This design was run with modified .lib files in place of the original ASAP7 PDK's. Gate delays, capacitances and power were changed (see the excerpt below), so these are not the results of the original ASAP7. The PDK's .lef, .gds and wire RC files are unchanged.

## config.mk

```make
export PLATFORM = asap7
export DESIGN_NAME = frame_deserializer
export DESIGN_NICKNAME = d
export VERILOG_FILES = /design/src/rtl/frame_deserializer.sv
export SDC_FILE = /design/constraint.sdc
export NUM_CORES = 1
export LEC_CHECK = 0
export BUFFER_PORTS_ARGS = -buffer_cell BUFx2_ASAP7_75t_R
export CORE_MARGIN = 1
export CORE_UTILIZATION = 52
export CORNER = TC
export CTS_BUF_LIST = BUFx4_ASAP7_75t_R BUFx8_ASAP7_75t_R
export DETAILED_ROUTE_END_ITERATION = 10
export GPL_TIMING_DRIVEN = 0
export MAX_ROUTING_LAYER = M5
export PLACE_DENSITY = 0.85
export SLEW_MARGIN = 0
export SYNTH_ARGS = -nofsm -noshare
export SYNTH_HDL_FRONTEND = slang
export SYNTH_SLANG_ARGS = --single-unit
export TC_NLDM_LIB_FILES = /design/modified/asap7sc7p5t_AO_RVT_TT_nldm_211120.lib /design/modified/asap7sc7p5t_INVBUF_RVT_TT_nldm_220122.lib /design/modified/asap7sc7p5t_OA_RVT_TT_nldm_211120.lib /design/modified/asap7sc7p5t_SIMPLE_RVT_TT_nldm_211120.lib /design/modified/asap7sc7p5t_SEQ_RVT_TT_nldm_220123.lib
```

## constraint.sdc

```tcl
# times in ps, capacitances in fF
create_clock -name clk -period 250 [get_ports clk]
set_clock_uncertainty 5 [all_clocks]
set_input_delay 50 -clock clk [delete_from_list [all_inputs] [get_ports clk]]
set_output_delay 50 -clock clk [all_outputs]
set_load 0.5 [all_outputs]
```

## src/rtl/frame_deserializer.sv

```systemverilog
// frame_deserializer
//   Receive side of the framed byte stream: HEADER, NUM_CHANNELS data bytes, FOOTER.
//   Hunts for HEADER and collects data bytes into a shadow buffer. When a matching
//   FOOTER arrives, it publishes all channels in parallel with a one-cycle valid pulse.
//
// Ports
//   clk          in   1               rising-edge clock
//   rst          in   1               synchronous active-high reset
//   din          in   8               received byte
//   din_valid    in   1               din carries a byte this cycle (low = gap)
//   dout         out  8*NUM_CHANNELS  channel k in bits [8k+7:8k], last good frame
//   dout_valid   out  1               one-cycle pulse: new good frame on dout
//   frame_err    out  1               one-cycle pulse: footer mismatch
//   timeout_err  out  1               one-cycle pulse: mid-frame idle timeout
//   frame_cnt    out  16              good-frame count, wraps modulo 2^16
//
// Optional feature macro: FRAME_TIMEOUT_EN
//   When defined, a run of TIMEOUT_CYCLES idle cycles in RECV/FOOTER aborts the frame.
//   When undefined, the receiver waits indefinitely and timeout_err is tied low.
module frame_deserializer #(
    parameter logic [7:0]  HEADER         = 8'hAA,
    parameter logic [7:0]  FOOTER         = 8'hFF,
    parameter int unsigned NUM_CHANNELS   = 4,
    parameter int unsigned TIMEOUT_CYCLES = 16
) (
    input  logic                      clk,
    input  logic                      rst,
    input  logic [7:0]                din,
    input  logic                      din_valid,
    output logic [8*NUM_CHANNELS-1:0] dout,
    output logic                      dout_valid,
    output logic                      frame_err,
    output logic                      timeout_err,
    output logic [15:0]               frame_cnt
);

    generate
        if (NUM_CHANNELS < 1 || NUM_CHANNELS > 15) begin : g_bad_channels
            $error("NUM_CHANNELS must be in 1..15");
        end
        if (TIMEOUT_CYCLES < 1) begin : g_bad_timeout
            $error("TIMEOUT_CYCLES must be at least 1");
        end
    endgenerate

    localparam logic [3:0] LAST_IDX = 4'(NUM_CHANNELS - 1);

    typedef enum logic [1:0] {
        S_IDLE   = 2'd0,
        S_RECV   = 2'd1,
        S_FOOTER = 2'd2
    } state_t;

    state_t                    state_q, state_d;
    logic [3:0]                idx_q, idx_d;
    logic [8*NUM_CHANNELS-1:0] shadow_q, shadow_d;
    logic [8*NUM_CHANNELS-1:0] dout_q, dout_d;
    logic                      dout_valid_q, dout_valid_d;
    logic                      frame_err_q, frame_err_d;
    logic [15:0]               frame_cnt_q, frame_cnt_d;
    logic                      timeout_hit;
    logic                      footer_ok;
    logic                      footer_bad;

`ifdef FRAME_TIMEOUT_EN
    localparam int unsigned GAP_W = $clog2(TIMEOUT_CYCLES + 1);

    logic [GAP_W-1:0] gap_q, gap_d;
    logic             timeout_err_q, timeout_err_d;

    // Counts consecutive idle cycles mid-frame. Any valid byte, and every cycle
    // outside RECV/FOOTER, clears it; a valid byte at the limit therefore wins.
    always_comb begin
        gap_d       = '0;
        timeout_hit = 1'b0;
        if ((state_q == S_RECV || state_q == S_FOOTER) && !din_valid) begin
            if (gap_q == GAP_W'(TIMEOUT_CYCLES - 1)) begin
                timeout_hit = 1'b1;
            end else begin
                gap_d = gap_q + GAP_W'(1);
            end
        end
    end

    always_comb begin
        timeout_err_d = timeout_hit;
    end

    always_ff @(posedge clk) begin
        if (rst) begin
            gap_q         <= '0;
            timeout_err_q <= 1'b0;
        end else begin
            gap_q         <= gap_d;
            timeout_err_q <= timeout_err_d;
        end
    end

    assign timeout_err = timeout_err_q;
`else
    assign timeout_hit = 1'b0;
    assign timeout_err = 1'b0;
`endif

    // State register and frame datapath.
    always_ff @(posedge clk) begin
        if (rst) begin
            state_q      <= S_IDLE;
            idx_q        <= '0;
            shadow_q     <= '0;
            dout_q       <= '0;
            dout_valid_q <= 1'b0;
            frame_err_q  <= 1'b0;
            frame_cnt_q  <= '0;
        end else begin
            state_q      <= state_d;
            idx_q        <= idx_d;
            shadow_q     <= shadow_d;
            dout_q       <= dout_d;
            dout_valid_q <= dout_valid_d;
            frame_err_q  <= frame_err_d;
            frame_cnt_q  <= frame_cnt_d;
        end
    end

    // Next-state and shadow-buffer logic.
    always_comb begin
        state_d  = state_q;
        idx_d    = idx_q;
        shadow_d = shadow_q;
        case (state_q)
            S_IDLE: begin
                if (din_valid && din == HEADER) begin
                    state_d = S_RECV;
                    idx_d   = '0;
                end
            end
            S_RECV: begin
                if (din_valid) begin
                    // Data bytes are stored verbatim, even if they look like HEADER/FOOTER.
                    for (int unsigned k = 0; k < NUM_CHANNELS; k++) begin
                        if (idx_q == 4'(k)) begin
                            shadow_d[8*k +: 8] = din;
                        end
                    end
                    if (idx_q == LAST_IDX) begin
                        state_d = S_FOOTER;
                    end else begin
                        idx_d = idx_q + 4'd1;
                    end
                end
            end
            S_FOOTER: begin
                // Either outcome returns to IDLE; a mismatching byte is dropped, no resync.
                if (din_valid) begin
                    state_d = S_IDLE;
                end
            end
            default: begin
                state_d = S_IDLE;
            end
        endcase
        if (timeout_hit) begin
            state_d = S_IDLE;
        end
    end

    // Registered outputs.
    always_comb begin
        footer_ok    = (state_q == S_FOOTER) && din_valid && (din == FOOTER);
        footer_bad   = (state_q == S_FOOTER) && din_valid && (din != FOOTER);
        dout_d       = footer_ok ? shadow_q : dout_q;
        dout_valid_d = footer_ok;
        frame_err_d  = footer_bad;
        frame_cnt_d  = footer_ok ? frame_cnt_q + 16'd1 : frame_cnt_q;
    end

    assign dout       = dout_q;
    assign dout_valid = dout_valid_q;
    assign frame_err  = frame_err_q;
    assign frame_cnt  = frame_cnt_q;

endmodule
```

## asap7_excerpts/config.mk

```make
# Excerpt of asap7/config.mk
# The design's config.mk overrides what is set with ?=.
export DONT_USE_CELLS          = *x1p*_ASAP7* *xp*_ASAP7*
export DONT_USE_CELLS          += SDF* ICG*
export MIN_ROUTING_LAYER       ?= M2
export MIN_CLK_ROUTING_LAYER   ?= M4
export MAX_ROUTING_LAYER       ?= M7
```

## asap7_excerpts/tech.lef

```lef
# Excerpt of asap7/lef/asap7_tech_1x_201209.lef
LAYER M2
  TYPE ROUTING ;
  DIRECTION HORIZONTAL ;
  WIDTH 0.018 ;
  PITCH 0.045 0.036 ;
END M2
LAYER M3
  TYPE ROUTING ;
  DIRECTION VERTICAL ;
  PITCH 0.036 ;
  WIDTH 0.018 ;
END M3
LAYER M4
  TYPE ROUTING ;
  DIRECTION HORIZONTAL ;
  PITCH 0.048 ;
  WIDTH 0.024 ;
END M4
LAYER M5
  TYPE ROUTING ;
  DIRECTION VERTICAL ;
  PITCH 0.048 ;
  WIDTH 0.024 ;
END M5
LAYER M6
  TYPE ROUTING ;
  DIRECTION HORIZONTAL ;
  PITCH 0.064 ;
  WIDTH 0.032 ;
END M6
LAYER M7
  TYPE ROUTING ;
  DIRECTION VERTICAL ;
  PITCH 0.064 ;
  WIDTH 0.032 ;
  TYPE ROUTING ;
  DIRECTION VERTICAL ;
END M7
# Excerpt of asap7/lef/asap7sc7p5t_28_R_1x_220121a.lef
SITE asap7sc7p5t
  CLASS CORE ;
  SIZE 0.054 BY 0.270 ;
END asap7sc7p5t
```

## asap7_excerpts/setRC.tcl

```tcl
# Excerpt of asap7/setRC.tcl
# Resistance in kohm and capacitance in fF, per um of wire. Final timing uses extracted values instead.
set_layer_rc -layer M2 -resistance 4.62311E-02 -capacitance 1.84542E-01
set_layer_rc -layer M3 -resistance 3.63251E-02 -capacitance 1.53955E-01
set_layer_rc -layer M4 -resistance 2.03083E-02 -capacitance 1.89434E-01
set_layer_rc -layer M5 -resistance 1.93005E-02 -capacitance 1.71593E-01
set_layer_rc -layer M6 -resistance 1.18619E-02 -capacitance 1.76146E-01
set_layer_rc -layer M7 -resistance 1.25311E-02 -capacitance 1.47030E-01
set_wire_rc -signal -resistance 3.23151E-02 -capacitance 1.73323E-01
set_wire_rc -clock -resistance 5.13971E-02 -capacitance 1.44549E-01
```

## asap7_excerpts/modified/cells.lib

```liberty
/* modified .lib: these are not the original PDK's values */
/* Excerpt of the modified library that the flow read. It holds, for a selection of cell families,
   the type with the most total area after synthesis of run 1. Some cells of the worst setup path
   after layout of run 1 are included. Delay tables are given for some arcs of that path, cut to the
   rows and columns near its slews and loads. Further tables are examples, with their first few
   index points only. Units and nominal conditions, the same in each file, are given once.
   Everything else is left out. */
/* /design/modified/asap7sc7p5t_AO_RVT_TT_nldm_211120.lib (modified) */
library (asap7sc7p5t_AO_RVT_TT_nldm_211120) {
  delay_model : table_lookup;
  capacitive_load_unit (1,ff);
  leakage_power_unit : "1pW";
  time_unit : "1ps";
  voltage_unit : "1V";
  nom_voltage : 0.7;
  lu_table_template (delay_template_7x7_x1) {
    variable_1 : input_net_transition;
    variable_2 : total_output_net_capacitance;
  }
  cell (AOI21x1_ASAP7_75t_R) {
    area : 0.11664;
    leakage_power () {
      value : 215.83;
    }
    pin (Y) {
      direction : output;
      function : "(!A1 * !B) + (!A2 * !B)";
      timing () {
        related_pin : "A1";
        timing_sense : negative_unate;
        timing_type : combinational;
        cell_rise (delay_template_7x7_x1) {
          index_1 ("5, 10, 20");
          index_2 ("0.36, 0.72, 1.44");
          values ( \
            "5.26335, 6.24767, 8.13901", \
            "6.06675, 7.04173, 8.94438", \
            "7.26547, 8.43917, 10.5535" \
          );
        }
      }
    }
    pin (A1) {
      direction : input;
      capacitance : 1.11252;
    }
    pin (A2) {
      direction : input;
      capacitance : 0.963289;
    }
    pin (B) {
      direction : input;
      capacitance : 1.13437;
    }
  }
}
/* /design/modified/asap7sc7p5t_INVBUF_RVT_TT_nldm_220122.lib (modified) */
library (asap7sc7p5t_INVBUF_RVT_TT_nldm_211120) {
  lu_table_template (delay_template_7x7_x1) {
    variable_1 : input_net_transition;
    variable_2 : total_output_net_capacitance;
  }
  cell (BUFx2_ASAP7_75t_R) {
    area : 0.0729;
    leakage_power () {
      value : 216.917;
    }
    pin (Y) {
      direction : output;
      function : "A";
      timing () {
        related_pin : "A";
        timing_sense : positive_unate;
        timing_type : combinational;
        cell_rise (delay_template_7x7_x1) {
          index_1 ("5, 10");
          index_2 ("1.44, 2.88, 5.76");
          values ( \
            "14.5682, 17.4205, 22.5603", \
            "16.0975, 18.8898, 24.1238" \
          );
        }
      }
    }
    pin (A) {
      direction : input;
      capacitance : 0.662506;
    }
  }
  cell (INVx1_ASAP7_75t_R) {
    area : 0.04374;
    leakage_power () {
      value : 91.0627;
    }
    pin (Y) {
      direction : output;
      function : "!A";
      timing () {
        related_pin : "A";
        timing_sense : negative_unate;
        timing_type : combinational;
        cell_rise (delay_template_7x7_x1) {
          index_1 ("5, 10");
          index_2 ("0.72, 1.44");
          values ( \
            "4.42058, 6.2984", \
            "5.56759, 7.43418" \
          );
        }
      }
    }
    pin (A) {
      direction : input;
      capacitance : 0.694319;
    }
  }
}
/* /design/modified/asap7sc7p5t_OA_RVT_TT_nldm_211120.lib (modified) */
library (asap7sc7p5t_OA_RVT_TT_nldm_211120) {
  lu_table_template (delay_template_7x7_x1) {
    variable_1 : input_net_transition;
    variable_2 : total_output_net_capacitance;
  }
  power_lut_template (power_template_7x7_x1) {
    variable_1 : input_transition_time;
    variable_2 : total_output_net_capacitance;
  }
  cell (OA211x2_ASAP7_75t_R) {
    area : 0.11664;
    leakage_power () {
      value : 283.618;
    }
    pin (Y) {
      direction : output;
      function : "(A1 * B * C) + (A2 * B * C)";
      timing () {
        related_pin : "A1";
        timing_sense : positive_unate;
        timing_type : combinational;
        cell_rise (delay_template_7x7_x1) {
          index_1 ("5, 10");
          index_2 ("1.44, 2.88");
          values ( \
            "14.848, 17.211", \
            "15.6433, 18.0093" \
          );
        }
      }
      internal_power () {
        related_pin : "C";
        when : "(!A1 * A2 * B)";
        rise_power (power_template_7x7_x1) {
          index_1 ("5, 10");
          index_2 ("1.44, 2.88");
          values ( \
            "0.142312, 0.146986", \
            "0.140821, 0.145601" \
          );
        }
      }
    }
    pin (A1) {
      direction : input;
      capacitance : 0.502735;
    }
    pin (A2) {
      direction : input;
      capacitance : 0.532415;
    }
    pin (B) {
      direction : input;
      capacitance : 0.405626;
    }
    pin (C) {
      direction : input;
      capacitance : 0.416588;
    }
  }
}
/* /design/modified/asap7sc7p5t_SIMPLE_RVT_TT_nldm_211120.lib (modified) */
library (asap7sc7p5t_SIMPLE_RVT_TT_nldm_211120) {
  lu_table_template (delay_template_7x7_x1) {
    variable_1 : input_net_transition;
    variable_2 : total_output_net_capacitance;
  }
  power_lut_template (power_template_7x7_x1) {
    variable_1 : input_transition_time;
    variable_2 : total_output_net_capacitance;
  }
  cell (AND2x2_ASAP7_75t_R) {
    area : 0.08748;
    leakage_power () {
      value : 275.606;
    }
    pin (Y) {
      direction : output;
      function : "(A * B)";
    }
    pin (A) {
      direction : input;
      capacitance : 0.517159;
    }
    pin (B) {
      direction : input;
      capacitance : 0.563165;
    }
  }
  cell (AND3x2_ASAP7_75t_R) {
    area : 0.10206;
    pin (Y) {
      direction : output;
      function : "(A * B * C)";
      timing () {
        related_pin : "B";
        timing_sense : positive_unate;
        timing_type : combinational;
        cell_fall (delay_template_7x7_x1) {
          index_1 ("10, 20");
          index_2 ("1.44, 2.88, 5.76");
          values ( \
            "12.439, 14.3056, 17.6821", \
            "14.8041, 16.7264, 20.1102" \
          );
        }
      }
    }
    pin (A) {
      direction : input;
      capacitance : 0.63179;
    }
    pin (B) {
      direction : input;
      capacitance : 0.589361;
    }
    pin (C) {
      direction : input;
      capacitance : 0.625002;
    }
  }
  cell (NAND2x1_ASAP7_75t_R) {
    area : 0.08748;
    leakage_power () {
      value : 192.507;
    }
    pin (Y) {
      direction : output;
      function : "(!A) + (!B)";
      timing () {
        related_pin : "A";
        timing_sense : negative_unate;
        timing_type : combinational;
        cell_fall (delay_template_7x7_x1) {
          index_1 ("40, 80, 160");
          index_2 ("0.72, 1.44");
          values ( \
            "11.239, 13.8627", \
            "13.8424, 17.436", \
            "16.2298, 21.3244" \
          );
        }
      }
      internal_power () {
        related_pin : "B";
        rise_power (power_template_7x7_x1) {
          index_1 ("5, 10, 20");
          index_2 ("0.72, 1.44");
          values ( \
            "0.213285, 0.221769", \
            "0.204894, 0.211541", \
            "0.196593, 0.201651" \
          );
        }
      }
    }
    pin (A) {
      direction : input;
      capacitance : 1.28724;
    }
    pin (B) {
      direction : input;
      capacitance : 1.28743;
    }
  }
  cell (NOR2x1_ASAP7_75t_R) {
    area : 0.08748;
    leakage_power () {
      value : 88.6278;
    }
    pin (Y) {
      direction : output;
      function : "(!A * !B)";
      timing () {
        related_pin : "A";
        timing_sense : negative_unate;
        timing_type : combinational;
        cell_rise (delay_template_7x7_x1) {
          index_1 ("5, 10, 20");
          index_2 ("0.72, 1.44, 2.88");
          values ( \
            "9.30614, 12.1194, 17.6615", \
            "10.8138, 13.6492, 19.2202", \
            "13.2076, 16.3627, 21.9635" \
          );
        }
      }
    }
    pin (A) {
      direction : input;
      capacitance : 1.31178;
    }
    pin (B) {
      direction : input;
      capacitance : 1.33251;
    }
  }
  cell (OR3x1_ASAP7_75t_R) {
    area : 0.08748;
    pin (Y) {
      direction : output;
      function : "(A) + (B) + (C)";
      timing () {
        related_pin : "C";
        timing_sense : positive_unate;
        timing_type : combinational;
        cell_fall (delay_template_7x7_x1) {
          index_1 ("20, 40");
          index_2 ("0.72, 1.44");
          values ( \
            "28.6695, 31.974", \
            "32.0624, 35.3994" \
          );
        }
      }
    }
    pin (A) {
      direction : input;
      capacitance : 0.550103;
    }
    pin (B) {
      direction : input;
      capacitance : 0.514348;
    }
    pin (C) {
      direction : input;
      capacitance : 0.514614;
    }
  }
  cell (OR4x1_ASAP7_75t_R) {
    area : 0.10206;
    pin (Y) {
      direction : output;
      function : "(A) + (B) + (C) + (D)";
      timing () {
        related_pin : "C";
        timing_sense : positive_unate;
        timing_type : combinational;
        cell_fall (delay_template_7x7_x1) {
          index_1 ("20, 40");
          index_2 ("2.88, 5.76, 11.52");
          values ( \
            "45.741, 55.9026, 74.0307", \
            "49.2688, 59.41, 77.5699" \
          );
        }
      }
    }
    pin (A) {
      direction : input;
      capacitance : 0.554443;
    }
    pin (B) {
      direction : input;
      capacitance : 0.513225;
    }
    pin (C) {
      direction : input;
      capacitance : 0.509433;
    }
    pin (D) {
      direction : input;
      capacitance : 0.527526;
    }
  }
  cell (OR5x1_ASAP7_75t_R) {
    area : 0.11664;
    leakage_power () {
      value : 111.392;
    }
    pin (Y) {
      direction : output;
      function : "(A) + (B) + (C) + (D) + (E)";
      timing () {
        related_pin : "E";
        timing_sense : positive_unate;
        timing_type : combinational;
        cell_fall (delay_template_7x7_x1) {
          index_1 ("10, 20, 40");
          index_2 ("2.88, 5.76, 11.52");
          values ( \
            "53.6699, 64.5823, 83.4536", \
            "55.4031, 66.3137, 85.2025", \
            "58.3784, 69.2876, 88.1691" \
          );
        }
      }
    }
    pin (A) {
      direction : input;
      capacitance : 0.480495;
    }
    pin (B) {
      direction : input;
      capacitance : 0.43679;
    }
    pin (C) {
      direction : input;
      capacitance : 0.435246;
    }
    pin (D) {
      direction : input;
      capacitance : 0.435831;
    }
    pin (E) {
      direction : input;
      capacitance : 0.470528;
    }
  }
  cell (TIELOx1_ASAP7_75t_R) {
    area : 0.04374;
    leakage_power () {
      value : 3.36085;
    }
    pin (L) {
      direction : output;
      function : "0";
    }
  }
  cell (XNOR2x2_ASAP7_75t_R) {
    area : 0.16038;
    leakage_power () {
      value : 423.401;
    }
    pin (Y) {
      direction : output;
      function : "(A * B) + (!A * !B)";
      timing () {
        related_pin : "A";
        timing_sense : positive_unate;
        timing_type : combinational;
        when : "B";
        cell_rise (delay_template_7x7_x1) {
          index_1 ("5, 10, 20");
          index_2 ("1.44, 2.88");
          values ( \
            "16.9815, 19.8474", \
            "17.8769, 20.7424", \
            "19.6202, 22.4762" \
          );
        }
      }
    }
    pin (A) {
      direction : input;
      capacitance : 0.84621;
    }
    pin (B) {
      direction : input;
      capacitance : 0.818103;
    }
  }
}
/* /design/modified/asap7sc7p5t_SEQ_RVT_TT_nldm_220123.lib (modified) */
library (asap7sc7p5t_SEQ_RVT_TT_nldm_220123) {
  lu_table_template (delay_template_7x7) {
    variable_1 : input_net_transition;
    variable_2 : total_output_net_capacitance;
  }
  power_lut_template (passive_power_template_7x1) {
    variable_1 : input_transition_time;
  }
  cell (DFFHQNx1_ASAP7_75t_R) {
    area : 0.2916;
    leakage_power () {
      value : 330.821;
    }
    pin (QN) {
      direction : output;
      function : "IQN";
      timing () {
        related_pin : "CLK";
        timing_sense : non_unate;
        timing_type : rising_edge;
        cell_rise (delay_template_7x7) {
          index_1 ("20, 40");
          index_2 ("5.76, 11.52, 23.04");
          values ( \
            "66.2945, 86.3838, 125.188", \
            "70.8882, 90.9891, 129.78" \
          );
        }
      }
    }
    pin (CLK) {
      direction : input;
      capacitance : 0.41302;
      internal_power () {
        when : "(!D * !QN)";
        fall_power (passive_power_template_7x1) {
          index_1 ("5, 10, 20");
          values ( \
            "0.504977, 0.501956, 0.496765" \
          );
        }
      }
    }
    pin (D) {
      direction : input;
      capacitance : 0.486175;
    }
    ff (IQN,IQNN) {
      clocked_on : "CLK";
      next_state : "!D";
    }
  }
}
```

Results with the modified .lib:
* Yosys cells after proc, flatten, opt, wreduce, memory -nomap -nowiden
Index checks and enable logic that the tools add are counted.
** Operators by class
- Div/mod/pow operators :: 0
- Multiply operators :: 0
- Shift operators :: 0
- Eq/ne operators :: 13
- Add/sub/neg operators :: 2
- Multiplexer cells :: 9
- Bitwise logic cells :: 0
- Magnitude comparators :: 0
- Reduce and logical (&&, ||, !) cells :: 13
** Operator list (number)
- $add 16x1->16 const B :: 1
- $eq 8x8->1 const B :: 2
- $mux 4 :: 3
- $reduce_and 3->1 :: 4
- $ne 2x2->1 const B :: 5
- $eq 4x2->1 const B :: 2
- $mux 2 :: 4
- $ne 8x8->1 const B :: 1
- $pmux 4 s2 :: 1
- $reduce_and 4->1 :: 2
- $pmux 2 s3 :: 1
- $add 4x1->4 const B :: 1
- $eq 4x1->1 const B :: 1
- $logic_and 1x1->1 :: 4
- $logic_not 4->1 :: 1
- $eq 2x1->1 const B :: 1
- $eq 2x2->1 const B :: 1
- $logic_not 2->1 :: 1
- $reduce_bool 2->1 :: 1
** Storage, ports and cells
- Memories kept :: 0
- Bits in writable memories :: 0
- Latch bits :: 0
- Output and inout port bits :: 51
- Register bits after elaboration :: 88
- Memory bits (read-only) :: 0
- Bits of input ports :: 11
- Word-level logic and storage cells :: 47

* Longest topological paths before layout
Gate-level depths: netlist of run 1.
- Word-level depth :: 4
- Mapped depth :: 6
- Mapped depth without buffers :: 5

* Worst setup path before layout of run 1
No wires, ideal clock.
- Kind :: reg-to-reg
- Start :: reg state_q[0]
- End :: reg frame_cnt_q[12] (netlist: frame_cnt[12])
- Library setup time :: 3.8 ps
- Clock period less this slack :: 221.3 ps
- Stages on the path, launching flop included :: 6
- Data required time :: 241.2 ps
- Path buffers :: 0
- Slack :: 28.7 ps
- Data arrival time :: 212.5 ps
- Cell sequence :: DFFHQNx1 -> NAND2x1 -> OR5x1 -> OR4x1 -> OR3x1 -> AND3x2
** Between the ends
- Longest elaborated chain between the ends :: 3
** Ends and longest elaborated chain
- start: declaration :: line 54 : state_t state_q, state_d;
- start signal: assignment :: line 116 : state_q <= state_d;
- $eq 2x2->1 :: line 170 : footer_ok = (state_q == S_FOOTER) && din_valid && (din == FOOTER);
- $logic_and 1x1->1 (2 in series) :: line 170
- end signal: assignment :: line 122 : frame_cnt_q <= frame_cnt_d;
- end: declaration :: line 60 : logic [15:0] frame_cnt_q, frame_cnt_d;
Every way passes these cells.
A chain may end at the register's enable or synchronous reset.

* Final worst setup path of run 1
Same ends and word-level chain as after synthesis.

* Use of the excerpt's cells after synthesis of run 1
** Cells by type
- DFFHQNx1 :: number 88, total area 25.661 µm²
- OA211x2 :: number 68, total area 7.932 µm²
- NAND2x1 :: number 75, total area 6.561 µm²
- INVx1 :: number 56, total area 2.449 µm²
- BUFx2 :: number 20, total area 1.458 µm²
- AND2x2 :: number 15, total area 1.312 µm²
- XNOR2x2 :: number 7, total area 1.123 µm²
- NOR2x1 :: number 7, total area 0.612 µm²
- OR5x1 :: number 5, total area 0.583 µm²
- AOI21x1 :: number 3, total area 0.350 µm²
- OR3x1 :: number 4, total area 0.350 µm²
- OR4x1 :: number 2, total area 0.204 µm²
- AND3x2 :: number 1, total area 0.102 µm²
- TIELOx1 :: number 1, total area 0.044 µm²
- other types (13) :: number 43, total area 4.607 µm²
- total :: number 395, total area 53.348 µm²

* Slew, load and delay along the final worst setup path of run 1
With extracted wires. A load is pins plus wire; the timer also models wire resistance, so a delay can differ from the table's value at that load.
** Launch
- Kind :: reg-to-reg
- Clock arrival at the launching flip-flop :: 54.1 ps
** Arc by arc
- DFFHQNx1 :: timing arc CLK -> QN, edge in and out rise -> rise, wire delay to the input 0.0 ps, input slew 20.8 ps, fanout 7, load capacitance 6.07 fF, cell delay 67.3 ps
- NAND2x1 :: timing arc A -> Y, edge in and out rise -> fall, wire delay to the input 0.4 ps, input slew 55.3 ps, fanout 2, load capacitance 1.31 fF, cell delay 14.6 ps
- OR5x1 :: timing arc E -> Y, edge in and out fall -> fall, wire delay to the input 0.1 ps, input slew 14.8 ps, fanout 5, load capacitance 3.13 fF, cell delay 55.2 ps
- OR4x1 :: timing arc C -> Y, edge in and out fall -> fall, wire delay to the input 0.4 ps, input slew 31.6 ps, fanout 4, load capacitance 3.67 fF, cell delay 50.4 ps
- OR3x1 :: timing arc C -> Y, edge in and out fall -> fall, wire delay to the input 0.1 ps, input slew 32.5 ps, fanout 1, load capacitance 0.71 fF, cell delay 30.8 ps
- AND3x2 :: timing arc B -> Y, edge in and out fall -> fall, wire delay to the input 0.1 ps, input slew 11.4 ps, fanout 1, load capacitance 0.64 fF, cell delay 11.7 ps
** End of the path
- Data arrival time :: 285.4 ps
- Data required time :: 296.3 ps
- Slack :: 10.9 ps

Results with the modified .lib:
==> metrics.txt, run 1 <==
beginning of the critical path=state_q[0]; Critical Path Sink=frame_cnt[12]; Max Slew Vio Count=0; clock period minus final worst setup slack=239 ps; Synth Area per Inst=0.135 µm²; vias post-DR=3633; CP max FO=7; CP endpoint kind=flip-flop; layer with the highest usage=M2; maximum VDD drop=0.00342 V; die footprint=147 µm²; Syn Nets=406; I/O Buffers=60; startpoint types=flip-flop; library cells used by synthesis=27; WP depth=5; grt ovf=0; Clock Latency Late Sink=55 ps; largest net degree at the start of global routing=16; Worst Path Required=296 ps; Total Nets Final=478; # diodes=0; Worst slew margin=70.2%; asr flop ratio synth=0%; Yosys top cell by area=DFFHQNx1; Power Density=9920 mW/mm²; P_sw=0.000159 W; CP delay by family, top=simple AND/OR/NAND/NOR gates; CTS tree=done; # IOs=62; CP max-delay cell=DFFHQNx1; M4 Usage GRT=1.77%; CP max stage delay=67 ps; f_max=4180 MHz; total number of yosys warnings=1; r2r endpoint=frame_cnt[12]; Num CTS Buffers=9; H-tree depth=3; M3 GRT Util=15.9%; combinational share of power=4.9%; Tightest Pin Transition=95.5 ps; DRC errors left=0; All-Layer GR Usage=10.4%; CP Cell Sequence=NAND2x1 -> OR5x1 -> OR4x1 -> OR3x1 -> AND3x2; status=finished clean; Gate Count Post-Synth=395; Post-synth top cells=88 x DFFHQNx1, 75 x NAND2x1, 68 x OA211x2, 56 x INVx1, 20 x BUFx2; CP Buf/Inv Count=0; post-DR wirelength/cell=1.73 µm; clock sink total=88; Bufs on Longest Clock Path=2; Reg2Reg Setup Slack=11 ps; most frequent cell after synthesis=DFFHQNx1; Fin. Hold Viols=0; antenna-violating nets left=0; Sw Ratio=26.0%; RSZ-0062 raised after global routing=false; Yosys reg bits=88; Area contributors post-synth=DFFHQNx1 48%, OA211x2 15%, NAND2x1 12%, INVx1 4.6%, BUFx2 2.7%; DP Area=59.9 µm²; Die Ht=12.1 µm; ys flop type=DFFHQNx1; Seq/Total Area, Yosys=48.1%; M2 Use GR=17.7%; Setup TNS Final=0 ps; part of the power in registers=60.9%; Hold WC Path Type=in -> reg; Std-Cell Rows=37; DRT Pass-1 Iters=2; Via density=6.65; fraction of layout instances using a drive strength above 1=41.9%; initial core utilization=52.9%; reg2reg start=state_q[0]; clock-pin slew on the worst setup and hold paths=23 ps; core area=101 µm²; WP data arrival=285 ps; final setup fails=0; Crit Path Category=reg -> reg; Clock Power Share=34.2%; vias in the first global route=3353; Area growth syn-to-layout=15.1%; DIE WIDTH=12.1 µm; Post-DP HPWL=702 µm; initial drt markers=124; top-area cell type share of the netlist area=48.1%; Fill cells=525; worst r2r path cells=5; mapped cell area=53.3 µm²; MaxCap Viol Count=0; post-route cell area=61.4 µm²; wire length of the first global-routing pass=1540 µm; final worst path period share=95.6%; total internal power=0.000451 W; clk root buf=BUFx4; drt total wl=944 µm; global placement routability congestion=0.602; leakage power=102 nW
[metrics by stage]
step | setup WS, ps | power [W] | util, % | std cells | hold WS [ps]
6_report | 10.9 | 0.000609 | 60.9 | 546 | 11.7
5_1_grt | 3.75 | 0.000624 | 60.9 | 546 | 8.91
4_1_cts | 7.64 | 0.000610 | 60.8 | 545 | 4.00
3_5_place_dp | 7.87 | 0.000415 | 59.4 | 529 | 47.5
3_3_place_gp | 8.62 | 0.000415 | 59.4 | 529 | 47.4
2_1_floorplan | 28.7 | 0.000405 | - | 395 | 39.2
[worst min path at each step]
stage,from,endpoint,slack [ps],depth (start not counted)
2_1_floorplan,rst,state_q[1],39,1
3_3_place_gp,dout[24],dout[24],47,2
3_5_place_dp,dout[4],dout[4],47,2
4_1_cts,rst,state_q[1],4,2
5_1_grt,din[7],shadow_q[7],9,2
6_report,din[7],shadow_q[15],12,2
[logic make-up after synthesis]
group / share of synthesized area [%]
flops: 48.1
other cells: 0.0820
compound gates: 17.6
simple gates: 23.8
xor+xnor: 2.76
buf+inv: 7.65
[cell usage in the layout, fill, tap and decap left out]
cell type	count
AND2x2	15
OR5x1	5
NOR3x1	1
AND3x2	1
NAND2x1	75
AND4x1	8
NAND3x1	2
OA211x2	68
INVx2	4
INVx4	3
OAI21x1	3
DFFHQNx1	87
OR3x1	4
AO21x1	3
BUFx3	3
BUFx2	80
AND5x1	2
OA21x2	3
OR4x1	2
AND3x1	12
INVx1	56
AOI211x1	1
DFFHQNx2	1
XNOR2x1	2
NOR2x1	7
AOI21x1	3
BUFx4	9
XNOR2x2	7
OR4x2	2
OR2x2	2
TIELOx1	1
[worst register-to-register path: stages (launching register included)]
cell      delay [ps]
DFFHQNx1          67
NAND2x1           15
OR5x1             55
OR4x1             51
OR3x1             31
AND3x2            12
[layout make-up]
type | instances | area, µm² | share of cell area, %
flip-flops and latches | 88 | 25.7 | 41.8
multi-input cells | 228 | 23.6 | 38.4
repair buffers | 61 | 4.45 | 7.24
inverters | 56 | 2.45 | 3.99
well taps | 74 | 2.16 | 3.51
plain buffers | 22 | 1.65 | 2.68
clock buffers | 9 | 0.919 | 1.50
clock inverters | 7 | 0.496 | 0.807
tie cells | 1 | 0.0437 | 0.0712
[power groups by stage]
stage          Clock [W]  Sequential [W]  Combinational (W)
2_1_floorplan          0        0.000386          0.0000191
3_3_place_gp           0        0.000386          0.0000288
3_5_place_dp           0        0.000386          0.0000291
4_1_cts         0.000210        0.000371          0.0000291
5_1_grt         0.000222        0.000371          0.0000309
6_report        0.000209        0.000371          0.0000296
[timing repair]
item	4_1_cts	5_1_grt
hold endpoints to repair	0	1
setup endpoints to repair	0	29
hold buffers	0	1
setup buffers	0	0
gates resized for setup	0	2
[sequential cells by signal, indices dropped and copies added, names as in the netlist]
| name | flops |
|---|---|
| dout | 32 |
| dout_valid | 1 |
| frame_cnt | 16 |
| frame_err | 1 |
| idx_q | 4 |
| shadow_q | 32 |
| state_q | 2 |
[routing by layer]
layer / vias up / part of all wire [%] / wire length (µm)
M1: 1465 / - / -
M2: 1895 / 38 / 359
M3: 217 / 48 / 456
M4: 56 / 8.1 / 76
M5: 0 / 5.4 / 51
M6: 0 / 0 / 0
M7: - / 0 / 0
Note: power is estimated with default switching activity, not from simulation.
==> run 2, diff against run 1 <==
--- a/config.mk
+++ b/config.mk
@@ -5,6 +5,7 @@
 export SDC_FILE = /design/constraint.sdc
 export NUM_CORES = 1
 export LEC_CHECK = 0
+export ABC_AREA = 1
 export BUFFER_PORTS_ARGS = -buffer_cell BUFx2_ASAP7_75t_R
 export CORE_MARGIN = 1
 export CORE_UTILIZATION = 52
Results with the modified .lib:
==> metrics.txt, run 2 <==
global placement routability congestion=0.582; Via density=6.00; worst r2r path cells=8; core area=107 µm²; clock-pin slew on the worst setup and hold paths=21 ps; asr flop ratio synth=0%; Post-synth top cells=143 x AO21x1, 117 x INVx1, 88 x DFFHQNx1, 34 x INVx2, 28 x AND2x2; I/O Buffers=59; # diodes=0; min-delay src=rst; RSZ-0062 raised after global routing=false; library cells used by synthesis=21; CP max FO=10; postcts setup bufs=0; Fill cells=577; initial drt markers=82; Setup TNS Final=0 ps; clock sink total=88; most common cell after layout, fill and taps aside=AO21x1; Crit Path Category=reg -> reg; Worst Path Required=291 ps; top-area cell type share of the netlist area=44.8%; final setup fails=0; post-cts resize count=0; startpoint types=flip-flop; vias post-DR=3912; vias in the first global route=3855; Fin. Hold Viols=0; most frequent cell after synthesis=AO21x1; # IOs=62; CTS tree=done; Power, Total=0.000621 W; Seq/Total Area, Yosys=44.8%; drt total wl=1000 µm; DRT Pass-1 Iters=3; Hold WC Path Type=in -> reg; total number of yosys warnings=1; H-tree depth=3; maximum VDD drop=0.00437 V; Worst slew margin=81.2%; clock period minus final worst setup slack=206 ps; hold depth=4; Yosys top cell by area=DFFHQNx1; M3 GRT Util=15.9%; layer with the highest usage=M2; Yosys reg bits=88; die footprint=156 µm²; grt ovf=0; Reg2Reg Setup Slack=44 ps; DIE WIDTH=12.5 µm; Synth Area per Inst=0.114 µm²; Post-DP HPWL=772 µm; clk root buf=BUFx4; Std-Cell Rows=38; antenna-violating nets left=0; Bufs on Longest Clock Path=2; Power Density=9520 mW/mm²; leakage power=105 nW; ys flop type=DFFHQNx1; Total Nets Final=582; final worst path period share=82.3%; M3 wire length=471 µm; M4 Usage GRT=2.02%; M2 Use GR=19.3%; Worst Hold Path EP=idx_q[0]; most frequent cells in the layout=143 x AO21x1, 117 x INVx1, 88 x DFFHQNx1, 68 x BUFx2, 38 x INVx2; MaxCap Viol Count=0; Clock Latency Late Sink=56 ps; Area growth syn-to-layout=13.8%; fraction of layout instances using a drive strength above 1=28.5%; reg2reg start=state_q[1]; Gate Count Post-Synth=501; Area contributors post-synth=DFFHQNx1 45%, AO21x1 22%, INVx1 8.9%, AND2x2 4.3%, INVx2 3.5%; r2r endpoint=dout[27]; CP endpoint kind=flip-flop; WP data arrival=247 ps; Num CTS Buffers=9; wire length on M4=72 µm; Syn Nets=512; post-DR wirelength/cell=1.54 µm; f_max=4860 MHz; Max Slew Vio Count=0; All-Layer GR Usage=10.9%; hold buffers post-CTS=0; status=finished clean; M2 WL=408 µm; Tightest Pin Transition=60.2 ps; largest net degree at the start of global routing=15; DRC errors left=0; Die Ht=12.5 µm; initial core utilization=53.6%; mapped cell area=57.3 µm²; wire length of the first global-routing pass=1680 µm
run 2: cell count changes in the layout (fill, tap and decap cells not counted), sizes merged, moves of 8 or more:
cell / previous run / this run
AND2: 15 / 28
AND3: 13 / 26
AO21: 3 / 143
AOI21: 3 / 16
INV: 63 / 157
NAND2: 75 / 4
OA211: 68 / 1
OAI21: 3 / 11
XNOR2: 9 / 0
run 2: metrics by stage:
step	setup WS, ps	area (µm²)	utilization (%)	hold slack, ps	instances
after floorplan	67.9	57.3	-	35.5	501
after global placement	46.2	63.8	59.7	36.3	636
after detailed placement	45.0	63.8	59.7	37.0	636
after CTS	46.3	65.2	61.0	13.9	652
after global routing	39.1	65.2	61.0	12.7	652
final	44.3	65.2	61.0	14.5	652
run 2: cell families (layout without fill, tap and decap cells):
| group | count (synthesis) | in the layout | synth area share [%] |
|---|---|---|---|
| other | 1 | 1 | 0.0763 |
| AO/OA/AOI/OAI | 177 | 177 | 28.7 |
| AND/OR/NAND/NOR | 67 | 67 | 10.7 |
| flip-flops | 88 | 88 | 44.8 |
| buffers and inverters | 168 | 243 | 15.7 |
run 2: worst max path at each step:
stage	from	to	slack (ps)	cells after the start
3_3_place_gp	din_valid	dout[28]	46	8
3_5_place_dp	din_valid	dout[26]	45	8
2_1_floorplan	state_q[1]	frame_cnt[2]	68	7
5_1_grt	state_q[1]	dout[26]	39	8
6_report	state_q[1]	dout[27]	44	8
4_1_cts	state_q[1]	dout[26]	46	8
run 2: worst max-delay path, stage by stage, from the launching register on:
cell and delay (ps):
DFFHQNx1 57, INVx2 12, AND3x4 21, AND3x1 20, BUFx6f 20, INVx2 14
BUFx6f 21, AO21x1 16, INVx2 4
run 2: area by class of cell:
type	count	area, µm²	area share [%]
Clock inverter	6	0.394	0.603
Sequential cell	88	25.7	39.3
Buffer	17	1.91	2.93
Tap cell	76	2.22	3.40
Tie cell	1	0.0437	0.0670
Inverter	151	7.10	10.9
Multi-Input combinational cell	244	22.6	34.6
Clock buffer	10	1.02	1.56
Timing Repair Buffer	59	4.30	6.59
run 2: routing by layer:
layer | vias to the layer above | share of wire (%)
M6 | 0 | 0
M2 | 2002 | 41
M3 | 164 | 47
M7 | - | 0
M4 | 48 | 7.2
M1 | 1698 | -
M5 | 0 | 5.0
run 2: where the power goes:
group / internal (W) / switching [W] / leakage (nW)
clock: 0.0000764 / 0.000132 / 2.58
sequential: 0.000367 / 0.00000147 / 27.7
combinational: 0.0000214 / 0.0000224 / 74.4
total: 0.000465 / 0.000156 / 105
==> run 3, diff against run 2 <==
--- a/config.mk
+++ b/config.mk
@@ -5,7 +5,7 @@
 export SDC_FILE = /design/constraint.sdc
 export NUM_CORES = 1
 export LEC_CHECK = 0
-export ABC_AREA = 1
+export ABC_AREA = 0
 export BUFFER_PORTS_ARGS = -buffer_cell BUFx2_ASAP7_75t_R
 export CORE_MARGIN = 1
 export CORE_UTILIZATION = 52
==> constraint.sdc (replaced) <==
# times in ps, capacitances in fF
create_clock -name clk -period 190 [get_ports clk]
set_clock_uncertainty 5 [all_clocks]
set_input_delay 38 -clock clk [delete_from_list [all_inputs] [get_ports clk]]
set_output_delay 38 -clock clk [all_outputs]
set_load 0.5 [all_outputs]
Results with the modified .lib:
==> metrics.txt, run 3 (synthesis gave the netlist of run 1 again) <==
Fin Hold WS=3.65 ps; die footprint=147 µm²; final worst path period share=111%; most frequent cells in the layout=85 x DFFHQNx1, 78 x BUFx2, 71 x NAND2x1, 68 x OA211x2, 52 x INVx1; antenna-violating nets left=0; Highest Signal Layer=M5; largest net degree at the start of global routing=14; Num CTS Buffers=9; vias post-DR=3860; beginning of the critical path=state_q[0]; startpoint types=flip-flop; post-DR wirelength/cell=1.83 µm; Tightest Pin Transition=45.7 ps; Total Nets Final=515; Fill cells=480; # diodes=0; Hold WC Path Type=in -> reg; CP endpoint kind=flip-flop; Bufs on Longest Clock Path=2; DIE WIDTH=12.1 µm; leakage power=120 nW; min-delay src=din[2]; clock period minus final worst setup slack=212 ps; CP max FO=5; maximum VDD drop=0.00464 V; Fin. Hold Viols=0; drt total wl=1060 µm; Std-Cell Rows=37; vias in the first global route=3607; Max Slew Vio Count=0; Clock Latency Late Sink=54 ps; CTS tree=done; Worst Path Required=236 ps; core area=101 µm²; Via density=6.64; Post-DP HPWL=719 µm; worst setup margin=-21.7 ps; MaxCap Viol Count=0; DRT Pass-1 Iters=4; Worst slew margin=85.7%; failing checks=setup timing; RSZ-0062 raised after global routing=true; clock-pin slew on the worst setup and hold paths=21 ps; M2 WL=402 µm; M3 wire length=527 µm; most common cell after layout, fill and taps aside=DFFHQNx1; initial drt markers=101; final setup fails=74; Reg2Reg Setup Slack=-22 ps; Die Ht=12.1 µm; dpl ws=-33.0 ps; I/O Buffers=60; initial core utilization=52.9%; wire length on M4=84 µm; global placement routability congestion=0.575; status=finished, violations left; f_max=4720 MHz; WP data arrival=257 ps; Crit Path Category=reg -> reg; DRC errors left=0; Power, Total=0.000800 W; All-Layer GR Usage=11.3%; clock sink total=88; grt ovf=0; reg2reg start=state_q[0]; fraction of layout instances using a drive strength above 1=49.7%; H-tree depth=3; Area growth syn-to-layout=24.9%; Power Density=12000 mW/mm²; # IOs=62; wire length of the first global-routing pass=1690 µm; clk root buf=BUFx4
-- run 3: cell types whose count changed in the layout (fill, tap and decap cells not counted), sizes merged, moves of 3 or more --
cell / before / now
OA211: 1 / 68
INV: 157 / 60
BUF: 86 / 130
OR3: 1 / 4
AND2: 28 / 15
OAI21: 11 / 3
XNOR2: 0 / 9
AOI21: 16 / 3
OR4: 0 / 4
NAND2: 4 / 75
AND3: 26 / 13
OR5: 0 / 5
AO21: 143 / 3
NOR2: 0 / 7
-- run 3: metal layers --
metal  up-vias  global-route usage (%)
M5           0                    3.06
M2        2057                    19.0
M7           -                       -
M4          50                    2.45
M3         217                    17.9
M1        1536                       -
M6           0                       -
-- run 3: final timing paths --
path	to	cells past startpoint
worst min register to register	dout[20]	2
worst max-delay path	frame_cnt[10]	5
worst max register to register	frame_cnt[10]	5
worst min-delay path	shadow_q[2]	2
-- run 3: cell type report --
class | instances | area [µm²] | area share (%)
clock buffers | 10 | 1.02 | 1.53
plain buffers | 22 | 2.27 | 3.41
well taps | 74 | 2.16 | 3.24
inverters | 56 | 2.55 | 3.83
multi-input cells | 228 | 24.7 | 37.0
repair buffers | 98 | 7.99 | 12.0
flip-flops and latches | 88 | 25.7 | 38.6
tie cells | 1 | 0.0437 | 0.0656
clock inverters | 4 | 0.248 | 0.372
-- run 3: report_power, final --
part           internal [W]  switching [W]   total, W
Combinational     0.0000199      0.0000295  0.0000495
Clock             0.0000971       0.000165   0.000262
Sequential         0.000485     0.00000343   0.000488
-- run 3: through the flow --
step / instance area, µm² / setup TNS, ps / util [%] / instances
floorplan: 54.2 / -189 / - / 395
global placement: 60.7 / -1007 / 60.2 / 529
detailed placement: 60.7 / -1046 / 60.2 / 529
CTS: 64.9 / -729 / 64.4 / 564
global route: 66.6 / -1291 / 66.1 / 581
finish: 66.6 / -977 / 66.1 / 581
-- run 3: critical path, cell delays in order, from the launching register on --
cell and delay [ps]:
DFFHQNx2 53, NAND2x1 12, OR5x1 47, OR5x1 58, XNOR2x1 21, AND2x2 13
-- run 3: timing repair --
action,4_1_cts,5_1_grt
gates cloned,1,4
pin swaps,32,17
hold buffers,1,5
hold endpoints to repair,2,11
setup buffers,19,8
endpoints found under the setup margin,78,82
resized for setup,17,9
